[config.mk]
export PLATFORM = ihp-sg13g2
export DESIGN_NAME = tone_period_decoder_flat
export DESIGN_NICKNAME = d
export VERILOG_FILES = /design/src/rtl/tone_period_decoder_if.sv /design/src/rtl/tone_period_decoder.sv /design/src/flat_wrapper.sv
export SDC_FILE = /design/constraint.sdc
export NUM_CORES = 1
export LEC_CHECK = 0
export ABC_AREA = 1
export BUFFER_PORTS_ARGS = -buffer_cell sg13g2_buf_2
export CORE_MARGIN = 22
export CORE_UTILIZATION = 55
export DETAILED_ROUTE_END_ITERATION = 12
export GPL_TIMING_DRIVEN = 0
export PLACE_DENSITY = 0.74
export SETUP_SLACK_MARGIN = 0.3
export SYNTH_ARGS = -nofsm -noshare
export SYNTH_HDL_FRONTEND = slang
export SYNTH_SLANG_ARGS = --single-unit
[constraint.sdc]
create_clock -name clk -period 2 [get_ports clk]
set_input_delay 0.1 -clock clk [delete_from_list [all_inputs] [get_ports clk]]
set_output_delay 0.1 -clock clk [all_outputs]
set_load 0.005 [all_outputs]
[src/rtl/tone_period_decoder_if.sv]
// Signal bundle between the tone period decoder and its surroundings.
// The decoder side uses the slave modport; the stimulus/consumer side uses master.
// Optional TONE_DEC_ERR_EN adds the err_cnt status signal.
interface tone_period_decoder_if;
    logic       tick_en;
    logic       sig_in;
    logic [3:0] code;
    logic       valid;
    logic       locked;
`ifdef TONE_DEC_ERR_EN
    logic [7:0] err_cnt;

    modport master (
        output tick_en,
        output sig_in,
        input  code,
        input  valid,
        input  locked,
        input  err_cnt
    );

    modport slave (
        input  tick_en,
        input  sig_in,
        output code,
        output valid,
        output locked,
        output err_cnt
    );
`else
    modport master (
        output tick_en,
        output sig_in,
        input  code,
        input  valid,
        input  locked
    );

    modport slave (
        input  tick_en,
        input  sig_in,
        output code,
        output valid,
        output locked
    );
`endif
endinterface

[src/rtl/tone_period_decoder.sv]
// Tone period decoder: measures the period of a square-wave tone in prescaler
// ticks, looks it up in the 16-entry key period table within +/-TOL ticks, and
// reports the recovered key code once STABLE_CNT consecutive periods agree.
// Build option TONE_DEC_ERR_EN adds an 8-bit saturating error counter
// (no-match results and timeouts).
//
// state      | meaning
// -----------+-----------------------------------------------------------
// ST_IDLE    | no tone seen yet / timed out; counter held at 0
// ST_MEASURE | counting ticks between rising edges, capturing each period
module tone_period_decoder #(
    parameter int TOL        = 3,
    parameter int STABLE_CNT = 2,
    parameter int CNT_W      = 11
) (
    input  logic                 clk,
    input  logic                 rst,
    tone_period_decoder_if.slave bus
);

    localparam logic [CNT_W-1:0] CNT_MAX = '1;
    localparam logic [CNT_W-1:0] TOL_V   = CNT_W'(TOL);
    localparam logic [3:0]       RUN_MAX = 4'(STABLE_CNT);

    typedef enum logic {ST_IDLE, ST_MEASURE} state_t;

    state_t           r_state;
    state_t           w_state_nxt;

    logic             r_sync1;
    logic             r_sync2;
    logic             r_sync3;
    logic             w_rise;

    logic [CNT_W-1:0] r_cnt;
    logic [CNT_W-1:0] w_cnt_nxt;
    logic [CNT_W-1:0] w_cnt_inc;
    logic             w_capture;
    logic             w_timeout;

    logic [CNT_W-1:0] r_period;
    logic [4:0]       r_idx;
    logic             r_busy;
    logic             r_found;
    logic [3:0]       r_hit;
    logic [CNT_W-1:0] w_entry;
    logic [CNT_W-1:0] w_diff;
    logic             w_match;
    logic             w_result;

    logic [3:0]       r_cand;
    logic [3:0]       r_run;
    logic [3:0]       w_run_nxt;
    logic [3:0]       r_code;
    logic             r_locked;
    logic             r_valid;

    function automatic logic [CNT_W-1:0] period_tbl(input logic [3:0] i_idx);
        case (i_idx)
            4'd0:    return CNT_W'(1666);
            4'd1:    return CNT_W'(999);
            4'd2:    return CNT_W'(666);
            4'd3:    return CNT_W'(499);
            4'd4:    return CNT_W'(399);
            4'd5:    return CNT_W'(332);
            4'd6:    return CNT_W'(285);
            4'd7:    return CNT_W'(249);
            4'd8:    return CNT_W'(221);
            4'd9:    return CNT_W'(199);
            4'd10:   return CNT_W'(181);
            4'd11:   return CNT_W'(165);
            4'd12:   return CNT_W'(152);
            4'd13:   return CNT_W'(141);
            4'd14:   return CNT_W'(132);
            default: return CNT_W'(124);
        endcase
    endfunction

    assign w_rise    = r_sync2 & ~r_sync3;
    assign w_cnt_inc = (bus.tick_en && (r_cnt != CNT_MAX)) ? r_cnt + CNT_W'(1) : r_cnt;

    // Synchronize the pin, register FSM state and the period counter
    always_ff @(posedge clk) begin
        if (!rst) begin
            r_sync1 <= 1'b0;
            r_sync2 <= 1'b0;
            r_sync3 <= 1'b0;
            r_state <= ST_IDLE;
            r_cnt   <= '0;
        end else begin
            r_sync1 <= bus.sig_in;
            r_sync2 <= r_sync1;
            r_sync3 <= r_sync2;
            r_state <= w_state_nxt;
            r_cnt   <= w_cnt_nxt;
        end
    end

    // Next state, counter update, capture and timeout decisions
    always_comb begin
        w_state_nxt = r_state;
        w_cnt_nxt   = r_cnt;
        w_capture   = 1'b0;
        w_timeout   = 1'b0;
        case (r_state)
            ST_IDLE: begin
                w_cnt_nxt = '0;
                if (w_rise) begin
                    w_state_nxt = ST_MEASURE;
                end
            end
            ST_MEASURE: begin
                // A rise in the saturating cycle still captures (as 2047).
                if (w_rise) begin
                    w_capture = 1'b1;
                    w_cnt_nxt = '0;
                end else if (w_cnt_inc == CNT_MAX) begin
                    w_timeout   = 1'b1;
                    w_cnt_nxt   = '0;
                    w_state_nxt = ST_IDLE;
                end else begin
                    w_cnt_nxt = w_cnt_inc;
                end
            end
            default: begin
                w_state_nxt = ST_IDLE;
                w_cnt_nxt   = '0;
            end
        endcase
    end

    assign w_entry  = period_tbl(r_idx[3:0]);
    assign w_diff   = (r_period >= w_entry) ? (r_period - w_entry) : (w_entry - r_period);
    assign w_match  = (w_diff <= TOL_V);
    // idx reaches 16 one clk after the last entry was examined: that is the
    // result cycle, 17 clks after the capture.
    assign w_result = r_busy && r_idx[4] && !w_capture;

    // Sequential table search, one entry per clk; a new capture restarts it
    always_ff @(posedge clk) begin
        if (!rst) begin
            r_period <= '0;
            r_idx    <= '0;
            r_busy   <= 1'b0;
            r_found  <= 1'b0;
            r_hit    <= '0;
        end else if (w_capture) begin
            r_period <= w_cnt_inc;
            r_idx    <= '0;
            r_busy   <= 1'b1;
            r_found  <= 1'b0;
        end else if (r_busy) begin
            if (r_idx[4]) begin
                r_busy <= 1'b0;
            end else begin
                if (w_match && !r_found) begin
                    r_found <= 1'b1;
                    r_hit   <= r_idx[3:0];
                end
                r_idx <= r_idx + 5'd1;
            end
        end
    end

    // Run length of the candidate code for the result being applied
    always_comb begin
        w_run_nxt = 4'd1;
        if (r_hit == r_cand) begin
            w_run_nxt = (r_run >= RUN_MAX) ? RUN_MAX : r_run + 4'd1;
        end
    end

    // Apply search results and timeouts to candidate, run, code and lock
    always_ff @(posedge clk) begin
        if (!rst) begin
            r_cand   <= '0;
            r_run    <= '0;
            r_code   <= '0;
            r_locked <= 1'b0;
            r_valid  <= 1'b0;
        end else begin
            r_valid <= 1'b0;
            if (w_timeout) begin
                r_run    <= '0;
                r_locked <= 1'b0;
            end else if (w_result) begin
                if (!r_found) begin
                    r_run    <= '0;
                    r_locked <= 1'b0;
                end else begin
                    r_cand <= r_hit;
                    r_run  <= w_run_nxt;
                    if (w_run_nxt == RUN_MAX) begin
                        // Already locked on this code: stay quiet.
                        if (!(r_locked && (r_hit == r_code))) begin
                            r_code   <= r_hit;
                            r_locked <= 1'b1;
                            r_valid  <= 1'b1;
                        end
                    end else begin
                        r_locked <= 1'b0;
                    end
                end
            end
        end
    end

`ifdef TONE_DEC_ERR_EN
    logic [7:0] r_err_cnt;
    logic       w_err_evt;

    assign w_err_evt = w_timeout || (w_result && !r_found);

    // Saturating count of unmatched periods and timeouts
    always_ff @(posedge clk) begin
        if (!rst) begin
            r_err_cnt <= '0;
        end else if (w_err_evt && (r_err_cnt != 8'hFF)) begin
            r_err_cnt <= r_err_cnt + 8'd1;
        end
    end

    assign bus.err_cnt = r_err_cnt;
`endif

    assign bus.code   = r_code;
    assign bus.valid  = r_valid;
    assign bus.locked = r_locked;

endmodule
[src/flat_wrapper.sv]
// flat-port wrapper written by rule: the top's interface ports become plain ports
module tone_period_decoder_flat 
#(
    parameter int TOL        = 3,
    parameter int STABLE_CNT = 2,
    parameter int CNT_W      = 11
)
  (clk, rst, bus_tick_en, bus_sig_in, bus_code, bus_valid, bus_locked);
  tone_period_decoder_if bus_i ();
  input  logic clk;
  input  logic rst;
  input wire logic [$bits(bus_i.tick_en)-1:0] bus_tick_en;
  input wire logic [$bits(bus_i.sig_in)-1:0] bus_sig_in;
  output wire logic [$bits(bus_i.code)-1:0] bus_code;
  output wire logic [$bits(bus_i.valid)-1:0] bus_valid;
  output wire logic [$bits(bus_i.locked)-1:0] bus_locked;
  assign bus_i.tick_en = bus_tick_en;
  assign bus_i.sig_in = bus_sig_in;
  assign bus_code = bus_i.code;
  assign bus_valid = bus_i.valid;
  assign bus_locked = bus_i.locked;
  tone_period_decoder #(.TOL(TOL), .STABLE_CNT(STABLE_CNT), .CNT_W(CNT_W)) u_core (.clk(clk), .rst(rst), .bus(bus_i));
endmodule
==> results by group, run 1 <==
Run status
  • Status: finished with violations
  • Failing checks: max-fanout violations, negative setup slack

Yosys
  • Top-area cell type share of the netlist area: 0.442
  • Sequential fraction of the synthesis area: 0.442
  • Yosys reg bits: 60
  • Simple-Gate Fraction of Synth Area: 0.329
  • Xor/xnor share of the synthesized area: 0.0415
  • Post-synth top area cell: dfrbpq_1
  • Post-synthesis cell count: 501
  • Compound-Gate Fraction of Synth Area: 0.100
  • Largest family of logic cells by synthesized area: simple AND/OR/NAND/NOR gates
  • Largest cells by area after synthesis: dfrbpq_1, nand2_1, nor2_1
  • Multiplexer share of the synthesized area: 0
  • Cell variety after synth: 31
  • Cell Area, Synth: 6650 sq um
  • Syn Area/Cell: about 13 sq um
  • Warnings from Yosys: 1

Global route
  • Global route overflow: 0
  • Initial antenna violation count: 0
  • First-pass GRT wire length: 19700 microns
  • Total track usage: 0.0726
  • Largest net degree at the start of global routing: 17
  • Vias in the first global route: between 3000 and 4000

Flow run
  • Max Cap Violations: 0

Layout
  • ANT cells: 0
  • Area growth from synthesis to layout: 29.1%
  • Final core utilization: 0.741
  • Finished layout cell area: 8580 sq um
  • # fillers: between 500 and 600
  • Final nets: 666
  • Share of layout cells above drive strength 1: 0.247

Drt
  • WL Metal2: around 6800 microns
  • Iter 0 DRT Violations: 188
  • Final wirelength: 12500 microns
  • Detailed Routing Iterations Pass 1: 4
  • DRC violations left: 0
  • Metal3 WL: between 4000 and 5000 microns
  • Via density: 5.33
  • Final ANT Viol Nets: 0
  • Via Count: between 3000 and 4000
  • Post-DR wirelength/cell: 18.8 microns
  • Metal4 WL: between 700 and 800 microns

Setup path
  • Crit path kind: flip-flop to flip-flop
  • Crit path launch: u_core.w_entry[1]
  • R2R cell count: 23
  • Worst Path Required: 2210 ps
  • CP Max Fanout: 5
  • Crit end category: flip-flop
  • Reg-to-Reg Start: u_core.w_entry[1]
  • Startpoint Class: flip-flop
  • Worst path arrival time: about 2300 ps

STA
  • Worst-Margin Slew: between 500 and 600 ps
  • Period utilization: 1.04
  • Fin Hold WS: 84.6 ps
  • RSZ-0062 raised after global routing: yes
  • Slew headroom: 0.765
  • Final min period: 2090 ps
  • Max Fclk: 479 MHz
  • Hold Fails Final Rpt: 0
  • Max-fanout violation count: 1
  • Worst clock skew: about 3.8 ps
  • Final setup vio count: 26
  • Slew Limit Fails: 0
  • Final WS setup: -85.9 ps

Place
  • Post-DP Area: a little over 7000 sq um
  • GP Congestion: around 0.47
  • DP Wirelength: 8620 microns
  • IO Port Bufs: 8

Clocking
  • CTS tree: done
  • Clock latency on the worst-skew pair: 330 ps
  • Clock Tree Buf Depth: 2
  • Reg clk slew, reported paths: 30 ps
  • Clock root cell: buf_4
  • H-tree depth: 4
  • CTS buffer count: 17
  • Clock sink count: 60

Power
  • Clock share of power: 0.357
  • Seq pwr share: 0.618
  • Total power: 2630 uW
  • Leak pwr: between 0.2 and 0.25 uW
  • Pwr dens: just over 300 nW/um^2
  • Combinational Power Share: 0.025
  • Maximum VDD drop: 4.51 mV
  • Sw frac: 0.144
  • Int Power: 2250 uW
  • Net Switching: approximately 380 uW

Floorplanning
  • Chip Width: 154 microns
  • Starting Density: 0.574
  • Core ar.: around 12000 sq um
  • IO Pins: 10
  • N_taps: 0
  • Die area: 23700 sq um
  • # rows: 28
  • Die height: around 150 microns

Hold path
  • Hold path startpoint: rst
  • Min-Delay Path Class: primary input to flip-flop
  • Hold Crit Depth: 4
==> metal layers <==
layer | global-route usage | vias up | part of all wire
Metal2 | 0.189 | 1513 | 0.54
Metal1 | - | 1886 | -
Metal5 | 0 | - | 0.0027
Metal4 | 0.00525 | 6 | 0.062
Metal3 | 0.107 | 133 | 0.39
==> cells in the final DEF, fill, tap and decap left out, drive strengths merged, types with 3 or more instances in the layout <==
cell type / count
inv: 89
xor2: 6
nor3: 17
nand3: 30
dfrbpq: 60
xnor2: 13
and2: 4
a21o: 3
a22oi: 3
nor2: 76
a21oi: 33
tiehi: 60
nor2b: 18
nand4: 5
buf: 106
nand2: 90
o21ai: 29
nand2b: 13
==> cell usage after synthesis <==
master	number
buf_1	4
o21ai_1	29
a21o_1	3
inv_4	2
a21oi_2	1
nand2b_2	3
a21oi_1	32
nor4_1	2
nand3b_1	2
buf_2	3
or2_1	1
inv_1	75
nor2_1	65
nand4_1	5
nand2_1	75
buf_8	1
nand3_1	30
xor2_1	6
nor2b_2	5
a221oi_1	2
dfrbpq_1	60
nor3_1	17
tiehi	1
a22oi_1	3
nor2_2	11
nand2_2	15
nor2b_1	13
nand2b_1	10
and2_1	4
inv_2	8
xnor2_1	13
==> registers in the layout, indices dropped and copies added, names as in the netlist <==
name / cells
u_core.r_busy: 1
u_core.r_sync1: 1
u_core.r_found: 1
u_core.r_sync2: 1
u_core.bus.code: 4
u_core.w_entry: 11
u_core.r_state: 1
u_core.r_period: 11
u_core.r_cand: 4
u_core.bus.locked: 1
u_core.bus.valid: 1
u_core.r_sync3: 1
u_core.r_idx: 5
u_core.r_hit: 4
u_core.r_cnt: 11
u_core.r_run: 2
==> timing repair <==
action | 4_1_cts | 5_1_grt
endpoints found under the setup margin | 34 | 37
gates resized for setup | 54 | 43
hold buffers | 2 | 0
pin swaps | 34 | 33
endpoints found under the hold margin | 2 | 0
setup buffers | 45 | 23
==> cell families (layout without fill, tap and decap cells) <==
logic type,Yosys count,count (layout)
simple gates,258,258
other cells,1,60
xor+xnor,19,19
compound gates,70,70
buf+inv,93,197
flops,60,60
==> path summary, 6_finish.rpt <==
kind,endpoint,slack [ps]
min reg2reg,u_core.r_sync2,270
max,u_core.r_hit[1],-90
max reg2reg,u_core.r_hit[1],-90
min,u_core.bus.locked,80
==> per-stage QoR <==
stage               std cells  setup TNS, ps  setup slack [ps]
floorplan                 560              0               265
global placement          568          -2030              -191
detailed placement        573          -6810              -351
CTS                       641              0              19.5
global route              664          -4510              -258
finish                    664           -930             -85.9
==> power by group through the flow <==
stage | logic (uW) | clock network, uW | registers (uW)
3_3_place_gp | 45.9 | 0 | 1640
4_1_cts | 57.5 | 956 | 1620
3_5_place_dp | 48.4 | 0 | 1640
2_1_floorplan | 37.0 | 0 | 1640
5_1_grt | 72.6 | 1010 | 1620
6_report | 64.4 | 938 | 1620
==> worst max-delay path, stage by stage, from the launching register on <==
cell and delay [ps]:
dfrbpq_2 200, xnor2_1 110, buf_1 90, buf_1 70, buf_1 60, buf_1 60
buf_1 60, nand3_1 100, nand2_2 50, a21o_1 140, nand2_2 50, nand2b_1 60
a21oi_1 70, nand2b_1 70, nand2_1 60, nand2_1 40, nand2_1 60, nor2_2 60
nand2_1 60, nor2b_1 70, nand3_1 90, nor2b_2 130, nand3_1 110, nor2b_2 110
==> layout make-up <==
type	count	area [sq um]	share of cell area
plain buffers	8	94.3	0.0110
clock buffers	17	392	0.0457
clock inverters	4	21.8	0.00254
inverters	85	512	0.0596
multi-input cells	347	3390	0.395
flip-flops and latches	60	2960	0.346
tie cells	60	435	0.0508
repair buffers	83	767	0.0895
Note: power is estimated with default switching activity, not from simulation.
==> run 2: changes to the inputs <==
Settings changed: HOLD_SLACK_MARGIN set to 0.12.
==> run 2 against run 1 <==
  * The flow still finishes with violations (max-fanout violations, negative setup slack)
  * Sequential power barely moved
  * Clock skew is essentially flat
  * Via count is essentially flat
  * Non-clock buffer count increased by 1
  * Utilization grew 0.20 points
  * Clock power hardly changed
  * Setup slack got worse by 1.0 ps
  * Routed wire length up 0.30%
  * Global-route usage is the same
==> results by group, run 2 (synthesis results as in run 1) <==
STA
  • Worst-Margin Slew: 337 ps (was 590 ps)
  • Worst clock skew: 3.53 ps (was 3.85 ps)
  • Final setup vio count: 25 (was 26)
  • Hold Fails Final Rpt: 0 (unchanged)
  • Max Fclk: 479 MHz (about the same)
  • Fin Hold WS: 139 ps (was 84.6 ps)
  • Slew headroom: 0.866 (was 0.765)
  • Max-fanout violation count: 1 (unchanged)
  • Final min period: 2090 ps (about the same)
  • Final WS setup: -86.9 ps (was -85.9 ps)
  • RSZ-0062 raised after global routing: yes (unchanged)
  • Slew Limit Fails: 0 (unchanged)
  • Period utilization: 1.04 (about the same)

Setup path
  • Cell family with most CP delay: simple AND/OR/NAND/NOR gates (unchanged)
  • End point of the critical path: u_core.bus.code[3] (was u_core.r_hit[1])
  • Crit end category: flip-flop (unchanged)
  • CP max-delay cell: nand4_1 (was dfrbpq_2)
  • Crit-path cells: nand2_2 > nor4_2 > nand4_1 > buf_2 > nand3_1 > buf_1 > xnor2_1 > inv_2 > nor3_2 > nand4_1 > nand3b_1 > buf_4 > nand3_1 > buf_8 > inv_8 > nor2_2 > nor3_2 (was xnor2_1 > buf_1 > buf_1 > buf_1 > buf_1 > buf_1 > nand3_1 > nand2_2 > a21o_1 > nand2_2 > nand2b_1 > a21oi_1 > nand2b_1 > nand2_1 > nand2_1 > nand2_1 > nor2_2 > nand2_1 > nor2b_1 > nand3_1 > nor2b_2 > nand3_1 > nor2b_2)
  • Startpoint Class: flip-flop (unchanged)
  • Worst Path Required: 2200 ps (was 2210 ps)
  • Crit Reg-Reg Endpoint: u_core.bus.code[3] (was u_core.r_hit[1])
  • Crit path launch: u_core.r_cnt[7] (was u_core.w_entry[1])
  • Reg2Reg Setup Slack: -90 ps (about the same)
  • Bufs and invs on worst path: 6 (was 5)
  • CP Max Fanout: 6 (was 5)
  • Crit path kind: flip-flop to flip-flop (unchanged)
  • WP depth: 17 (was 23)
  • R2R cell count: 17 (was 23)
  • Reg-to-Reg Start: u_core.r_cnt[7] (was u_core.w_entry[1])
  • Worst path arrival time: 2290 ps (was 2300 ps)
  • CP peak stage delay: 210 ps (was 200 ps)

Layout
  • Area growth from synthesis to layout: 29.4% (was 29.1%)
  • Share of layout cells above drive strength 1: 0.248 (was 0.247)
  • Commonest non-fill, non-tap cells in the layout: inv_1, buf_1, tiehi, nand2_1, dfrbpq_1 (unchanged)
  • Non-filler instance count after layout: 665 (was 664)
  • Most common library cell in the layout ignoring fill and taps: inv_1 (unchanged)
  • # fillers: 510 (was 511)
  • Final nets: 667 (was 666)
  • ANT cells: 0 (unchanged)

Floorplanning
  • Starting Density: 0.574 (unchanged)
  • Die area: 23700 sq um (unchanged)
  • IO Pins: 10 (unchanged)
  • N_taps: 0 (unchanged)
  • Die height: 154 microns (unchanged)
  • Chip Width: 154 microns (unchanged)
  • Core ar.: 11600 sq um (unchanged)
  • # rows: 28 (unchanged)

Clocking
  • Clock Tree Buf Depth: 2 (unchanged)
  • Reg clk slew, reported paths: 30 ps (about the same)
  • Clock latency on the worst-skew pair: 330 ps (about the same)
  • Clock root cell: buf_4 (unchanged)
  • Clock sink count: 60 (unchanged)
  • CTS tree: done (unchanged)
  • CTS buffer count: 17 (unchanged)
  • H-tree depth: 4 (unchanged)

Drt
  • Iter 0 DRT Violations: 181 (was 188)
  • Final wirelength: 12500 microns (about the same)
  • Detailed Routing Iterations Pass 1: 4 (unchanged)
  • Final ANT Viol Nets: 0 (unchanged)
  • DRC violations left: 0 (unchanged)
  • Via density: 5.32 (was 5.33)
  • Via Count: 3539 (was 3538)
  • Post-DR wirelength/cell: 18.8 microns (about the same)

Place
  • GP Congestion: 0.471 (unchanged)
  • DP Wirelength: 8620 microns (unchanged)
  • Placed cells: 573 (unchanged)
  • IO Port Bufs: 8 (unchanged)

Global route
  • Total track usage: 0.0726 (unchanged)
  • Initial antenna violation count: 0 (unchanged)
  • Largest net degree at the start of global routing: 17 (unchanged)
  • Vias in the first global route: 3397 (was 3387)
  • Global route overflow: 0 (unchanged)
  • First-pass GRT wire length: 19800 microns (was 19700 microns)

Power
  • Maximum VDD drop: 4.51 mV (about the same)
  • Pwr dens: 306 nW/um^2 (about the same)
  • Leak pwr: 0.245 uW (was 0.246 uW)

Run status
  • Status: finished with violations (unchanged)
  • Failing checks: max-fanout violations, negative setup slack (unchanged)

Flow run
  • Max Cap Violations: 0 (unchanged)

Hold path
  • Min-Delay Path Class: primary input to flip-flop (unchanged)
## run 2: cell types whose count changed in the layout (fill, tap and decap cells not counted), sizes merged
cell,before,now
dlygate4sd3,2,3
## run 2: stage by stage
| step | total power [uW] | area (sq um) | utilization | setup slack, ps | TNS [ps] |
|---|---|---|---|---|---|
| after floorplan | 1670 | 7080 | - | 265 | 0 |
| after global placement | 1680 | 7160 | 0.618 | -191 | -2030 |
| after detailed placement | 1690 | 7190 | 0.621 | -351 | -6810 |
| after CTS | 2640 | 8230 | 0.710 | 19.5 | 0 |
| after global routing | 2710 | 8600 | 0.743 | -258 | -4490 |
| final | 2630 | 8600 | 0.743 | -86.9 | -880 |
## run 2: metal layers
layer,GRT usage,wire (microns)
Metal2,0.189,6800
Metal4,0.00525,768
Metal5,0,21
Metal3,0.107,4900
## run 2: worst min-delay path by stage
stage | to | start | cells after the start | slack (ps)
after floorplan | u_core.r_sync1 | bus_sig_in | 2 | 180
after global placement | u_core.r_sync2 | u_core.r_sync1 | 2 | 250
after detailed placement | u_core.r_sync1 | bus_sig_in | 3 | 250
after CTS | u_core.r_cnt[10] | bus_tick_en | 4 | 130
after global routing | u_core.r_cnt[10] | bus_tick_en | 4 | 120
final | u_core.r_cnt[10] | bus_tick_en | 4 | 140
## run 2: tightest hold or removal path, delay by kind of cell
| kind | cells | cell delay, ps |
|---|---|---|
| simple gates | 3 | 250 |
| buf+inv | 1 | 80 |
## run 2: cell type report
class	instances	area, sq um	share of cell area
buffer	8	94.3	0.0110
clock buffer	17	392	0.0456
clock inverter	4	21.8	0.00253
inverter	85	512	0.0595
multi-input combinational	347	3400	0.395
sequential	60	2960	0.345
tie	60	435	0.0506
timing repair buffer	84	784	0.0911
## run 2: timing repair
action / in CTS / in global routing
setup buffers: 45 / 23
hold buffers: 3 / 0
endpoints found under the hold margin: 7 / 0
resized for setup: 54 / 44
pin swaps: 34 / 33
setup endpoints to repair: 34 / 41
## run 2: report_power, final
group	switching (uW)	internal [uW]	total (uW)
combinational	43.9	21.8	65.8
sequential	2.16	1620	1620
clock	333	607	939
==> run 3: changes to the inputs <==
Settings changed: SKIP_CTS_REPAIR_TIMING set to 1.
==> run 3 against run 2 <==
  * The flow still finishes with violations (max-fanout violations, negative setup slack)
  * Cell area fell by 2.8%
  * Highest routed layer unchanged
  * Critical endpoint is now u_core.r_hit[1]
  * Critical path type unchanged
  * Hold slack barely moved
  * Sequential power barely moved
==> results by group, run 3 (synthesis results as in run 1) <==
Run status
  • Status: finished with violations (unchanged)
  • Failing checks: max-fanout violations, negative setup slack (unchanged)

Setup path
  • Worst path arrival time: 2330 ps (was 2290 ps)
  • CP most frequent cell: nand3_1
  • Startpoint Class: flip-flop (unchanged)
  • Crit Reg-Reg Endpoint: u_core.r_hit[1] (was u_core.bus.code[3])
  • Reg2Reg Setup Slack: -120 ps (was -90 ps)
  • Crit end category: flip-flop (unchanged)
  • Crit path kind: flip-flop to flip-flop (unchanged)
  • R2R cell count: 22 (was 17)
  • CP Max Fanout: 5 (was 6)
  • Crit-path cells: inv_4 > nand2_2 > inv_2 > nor2_2 > inv_4 > nor2_2 > and2_1 > nand2_2 > nand3_1 > nand2_2 > buf_1 > buf_1 > nand3_1 > nand3_1 > nand2_1 > nand2b_1 > nand2_1 > nor2b_1 > nand3_1 > nor2b_2 > nand3_1 > nor2b_2 (was nand2_2 > nor4_2 > nand4_1 > buf_2 > nand3_1 > buf_1 > xnor2_1 > inv_2 > nor3_2 > nand4_1 > nand3b_1 > buf_4 > nand3_1 > buf_8 > inv_8 > nor2_2 > nor3_2)
  • CP max-delay cell: dfrbpq_2 (was nand4_1)
  • CP peak stage delay: 200 ps (was 210 ps)
  • Reg-to-Reg Start: u_core.r_period[8] (was u_core.r_cnt[7])
  • Worst Path Required: 2210 ps (was 2200 ps)

Clocking
  • Clock sink count: 60 (unchanged)
  • Reg clk slew, reported paths: 30 ps (about the same)
  • H-tree depth: 4 (unchanged)
  • CTS tree: done (unchanged)
  • Clock root cell: buf_4 (unchanged)
  • Clock Tree Buf Depth: 2 (unchanged)
  • CTS buffer count: 17 (unchanged)
  • Clock latency on the worst-skew pair: 330 ps (about the same)

Drt
  • Via density: 5.34 (was 5.32)
  • Via Count: 3440 (was 3539)
  • Final ANT Viol Nets: 0 (unchanged)
  • DRC violations left: 0 (unchanged)
  • Post-DR wirelength/cell: 18.4 microns (was 18.8 microns)
  • Detailed Routing Iterations Pass 1: 5 (was 4)
  • Iter 0 DRT Violations: 163 (was 181)
  • Final wirelength: 11800 microns (was 12500 microns)

STA
  • Worst clock skew: 4.13 ps (was 3.53 ps)
  • Hold Fails Final Rpt: 0 (unchanged)
  • Final WS setup: -115 ps (was -86.9 ps)
  • Period utilization: 1.06 (was 1.04)
  • Slew headroom: 0.799 (was 0.866)
  • Fin Hold WS: 140 ps (was 139 ps)
  • Max-fanout violation count: 1 (unchanged)
  • RSZ-0062 raised after global routing: yes (unchanged)
  • Max Fclk: 473 MHz (was 479 MHz)
  • Slew Limit Fails: 0 (unchanged)
  • Final setup vio count: 10 (was 25)
  • Final min period: 2120 ps (was 2090 ps)
  • Worst-Margin Slew: 504 ps (was 337 ps)

Power
  • Seq pwr share: 0.619 (was 0.618)
  • Combinational Power Share: 0.024 (was 0.025)
  • Maximum VDD drop: 3.64 mV (was 4.51 mV)
  • Leak pwr: 0.255 uW (was 0.245 uW)
  • Int Power: 2250 uW (about the same)
  • Net Switching: 375 uW (was 379 uW)
  • Pwr dens: 314 nW/um^2 (was 306 nW/um^2)
  • Clock share of power: 0.357 (about the same)
  • Total power: 2620 uW (was 2630 uW)
  • Sw frac: 0.143 (was 0.144)

Floorplanning
  • # rows: 28 (unchanged)
  • Core ar.: 11600 sq um (unchanged)
  • Starting Density: 0.574 (unchanged)
  • IO Pins: 10 (unchanged)
  • Die area: 23700 sq um (unchanged)
  • N_taps: 0 (unchanged)
  • Chip Width: 154 microns (unchanged)
  • Die height: 154 microns (unchanged)

Layout
  • Area growth from synthesis to layout: 25.7% (was 29.4%)
  • Share of layout cells above drive strength 1: 0.220 (was 0.248)
  • Most common library cell in the layout ignoring fill and taps: inv_1 (unchanged)
  • Final nets: 646 (was 667)
  • # fillers: 541 (was 510)
  • ANT cells: 0 (unchanged)
  • Non-filler instance count after layout: 644 (was 665)
  • Finished layout cell area: 8360 sq um (was 8600 sq um)
  • Commonest non-fill, non-tap cells in the layout: inv_1, nand2_1, tiehi, dfrbpq_1, buf_1 (was inv_1, buf_1, tiehi, nand2_1, dfrbpq_1)

Hold path
  • Min-Delay Path Class: primary input to flip-flop (unchanged)
  • Hold path startpoint: rst (was bus_tick_en)
  • Hold Crit Depth: 3 (was 4)
  • Hold worst-path end: u_core.bus.valid (was u_core.r_cnt[10])

Global route
  • First-pass GRT wire length: 18000 microns (was 19800 microns)
  • Vias in the first global route: 3204 (was 3397)
  • Largest net degree at the start of global routing: 17 (unchanged)
  • Global route overflow: 0 (unchanged)
  • Total track usage: 0.0661 (was 0.0726)
  • Initial antenna violation count: 0 (unchanged)

Place
  • DP Wirelength: 8620 microns (unchanged)
  • Post-DP Area: 7190 sq um (unchanged)
  • GP Congestion: 0.471 (unchanged)
  • Placed cells: 573 (unchanged)
  • Setup slack at placement: -351 ps (unchanged)
  • IO Port Bufs: 8 (unchanged)

Flow run
  • Max Cap Violations: 0 (unchanged)
## run 3: cell types whose count changed in the layout (fill, tap and decap cells not counted), moves of 2 or more
| cell | delta |
|---|---|
| nand2_2 | -7 |
| nand2_1 | +7 |
| inv_1 | +2 |
| a21oi_1 | +2 |
| inv_2 | -2 |
| dfrbpq_2 | -7 |
| buf_1 | -17 |
| buf_2 | -2 |
| dfrbpq_1 | +7 |
| a21oi_2 | -2 |
## run 3: power groups by stage
stage / sequential, uW / combinational [uW] / clock, uW
after floorplan: 1640 / 37.0 / 0
after global placement: 1640 / 45.9 / 0
after detailed placement: 1640 / 48.4 / 0
after CTS: 1620 / 48.8 / 955
after global routing: 1620 / 70.6 / 1010
final: 1620 / 62.3 / 937
## run 3: worst max-delay path by stage
stage | startpoint | end | slack [ps] | cells past startpoint
global placement | u_core.r_cnt[7] | u_core.bus.code[1] | -190 | 14
CTS | u_core.r_period[2] | u_core.r_hit[1] | -370 | 21
detailed placement | u_core.r_period[2] | u_core.r_hit[2] | -350 | 21
floorplan | u_core.r_period[2] | u_core.r_hit[1] | 260 | 22
global route | u_core.r_period[4] | u_core.r_hit[1] | -320 | 20
finish | u_core.r_period[8] | u_core.r_hit[1] | -120 | 22
## run 3: worst max-delay path: cells and delay by family (launching register included)
family / cells / cell delay, ps
flops: 1 / 200
simple gates: 17 / 1520
buf+inv: 5 / 290
## run 3: cell type report
| class | instances | area (sq um) | area share |
|---|---|---|---|
| Inverter | 85 | 508 | 0.0608 |
| Timing Repair Buffer | 63 | 602 | 0.0721 |
| Multi-Input combinational cell | 347 | 3350 | 0.401 |
| Tie cell | 60 | 435 | 0.0521 |
| Clock buffer | 17 | 392 | 0.0469 |
| Clock inverter | 4 | 21.8 | 0.00261 |
| Sequential cell | 60 | 2950 | 0.353 |
| Buffer | 8 | 94.3 | 0.0113 |
## run 3: through the flow
| stage | utilization | TNS (ps) |
|---|---|---|
| after floorplan | - | 0 |
| final | 0.721 | -667 |
| after detailed placement | 0.621 | -6810 |
| after global placement | 0.618 | -2030 |
| after global routing | 0.721 | -4430 |
| after CTS | 0.657 | -7410 |
## run 3: layer usage
| layer | track usage | vias to the layer above | wire, microns |
|---|---|---|---|
| Metal1 | - | 1847 | - |
| Metal3 | 0.103 | 112 | 4850 |
| Metal5 | 0 | - | 31 |
| Metal2 | 0.163 | 1477 | 6220 |
| Metal4 | 0.00544 | 4 | 713 |
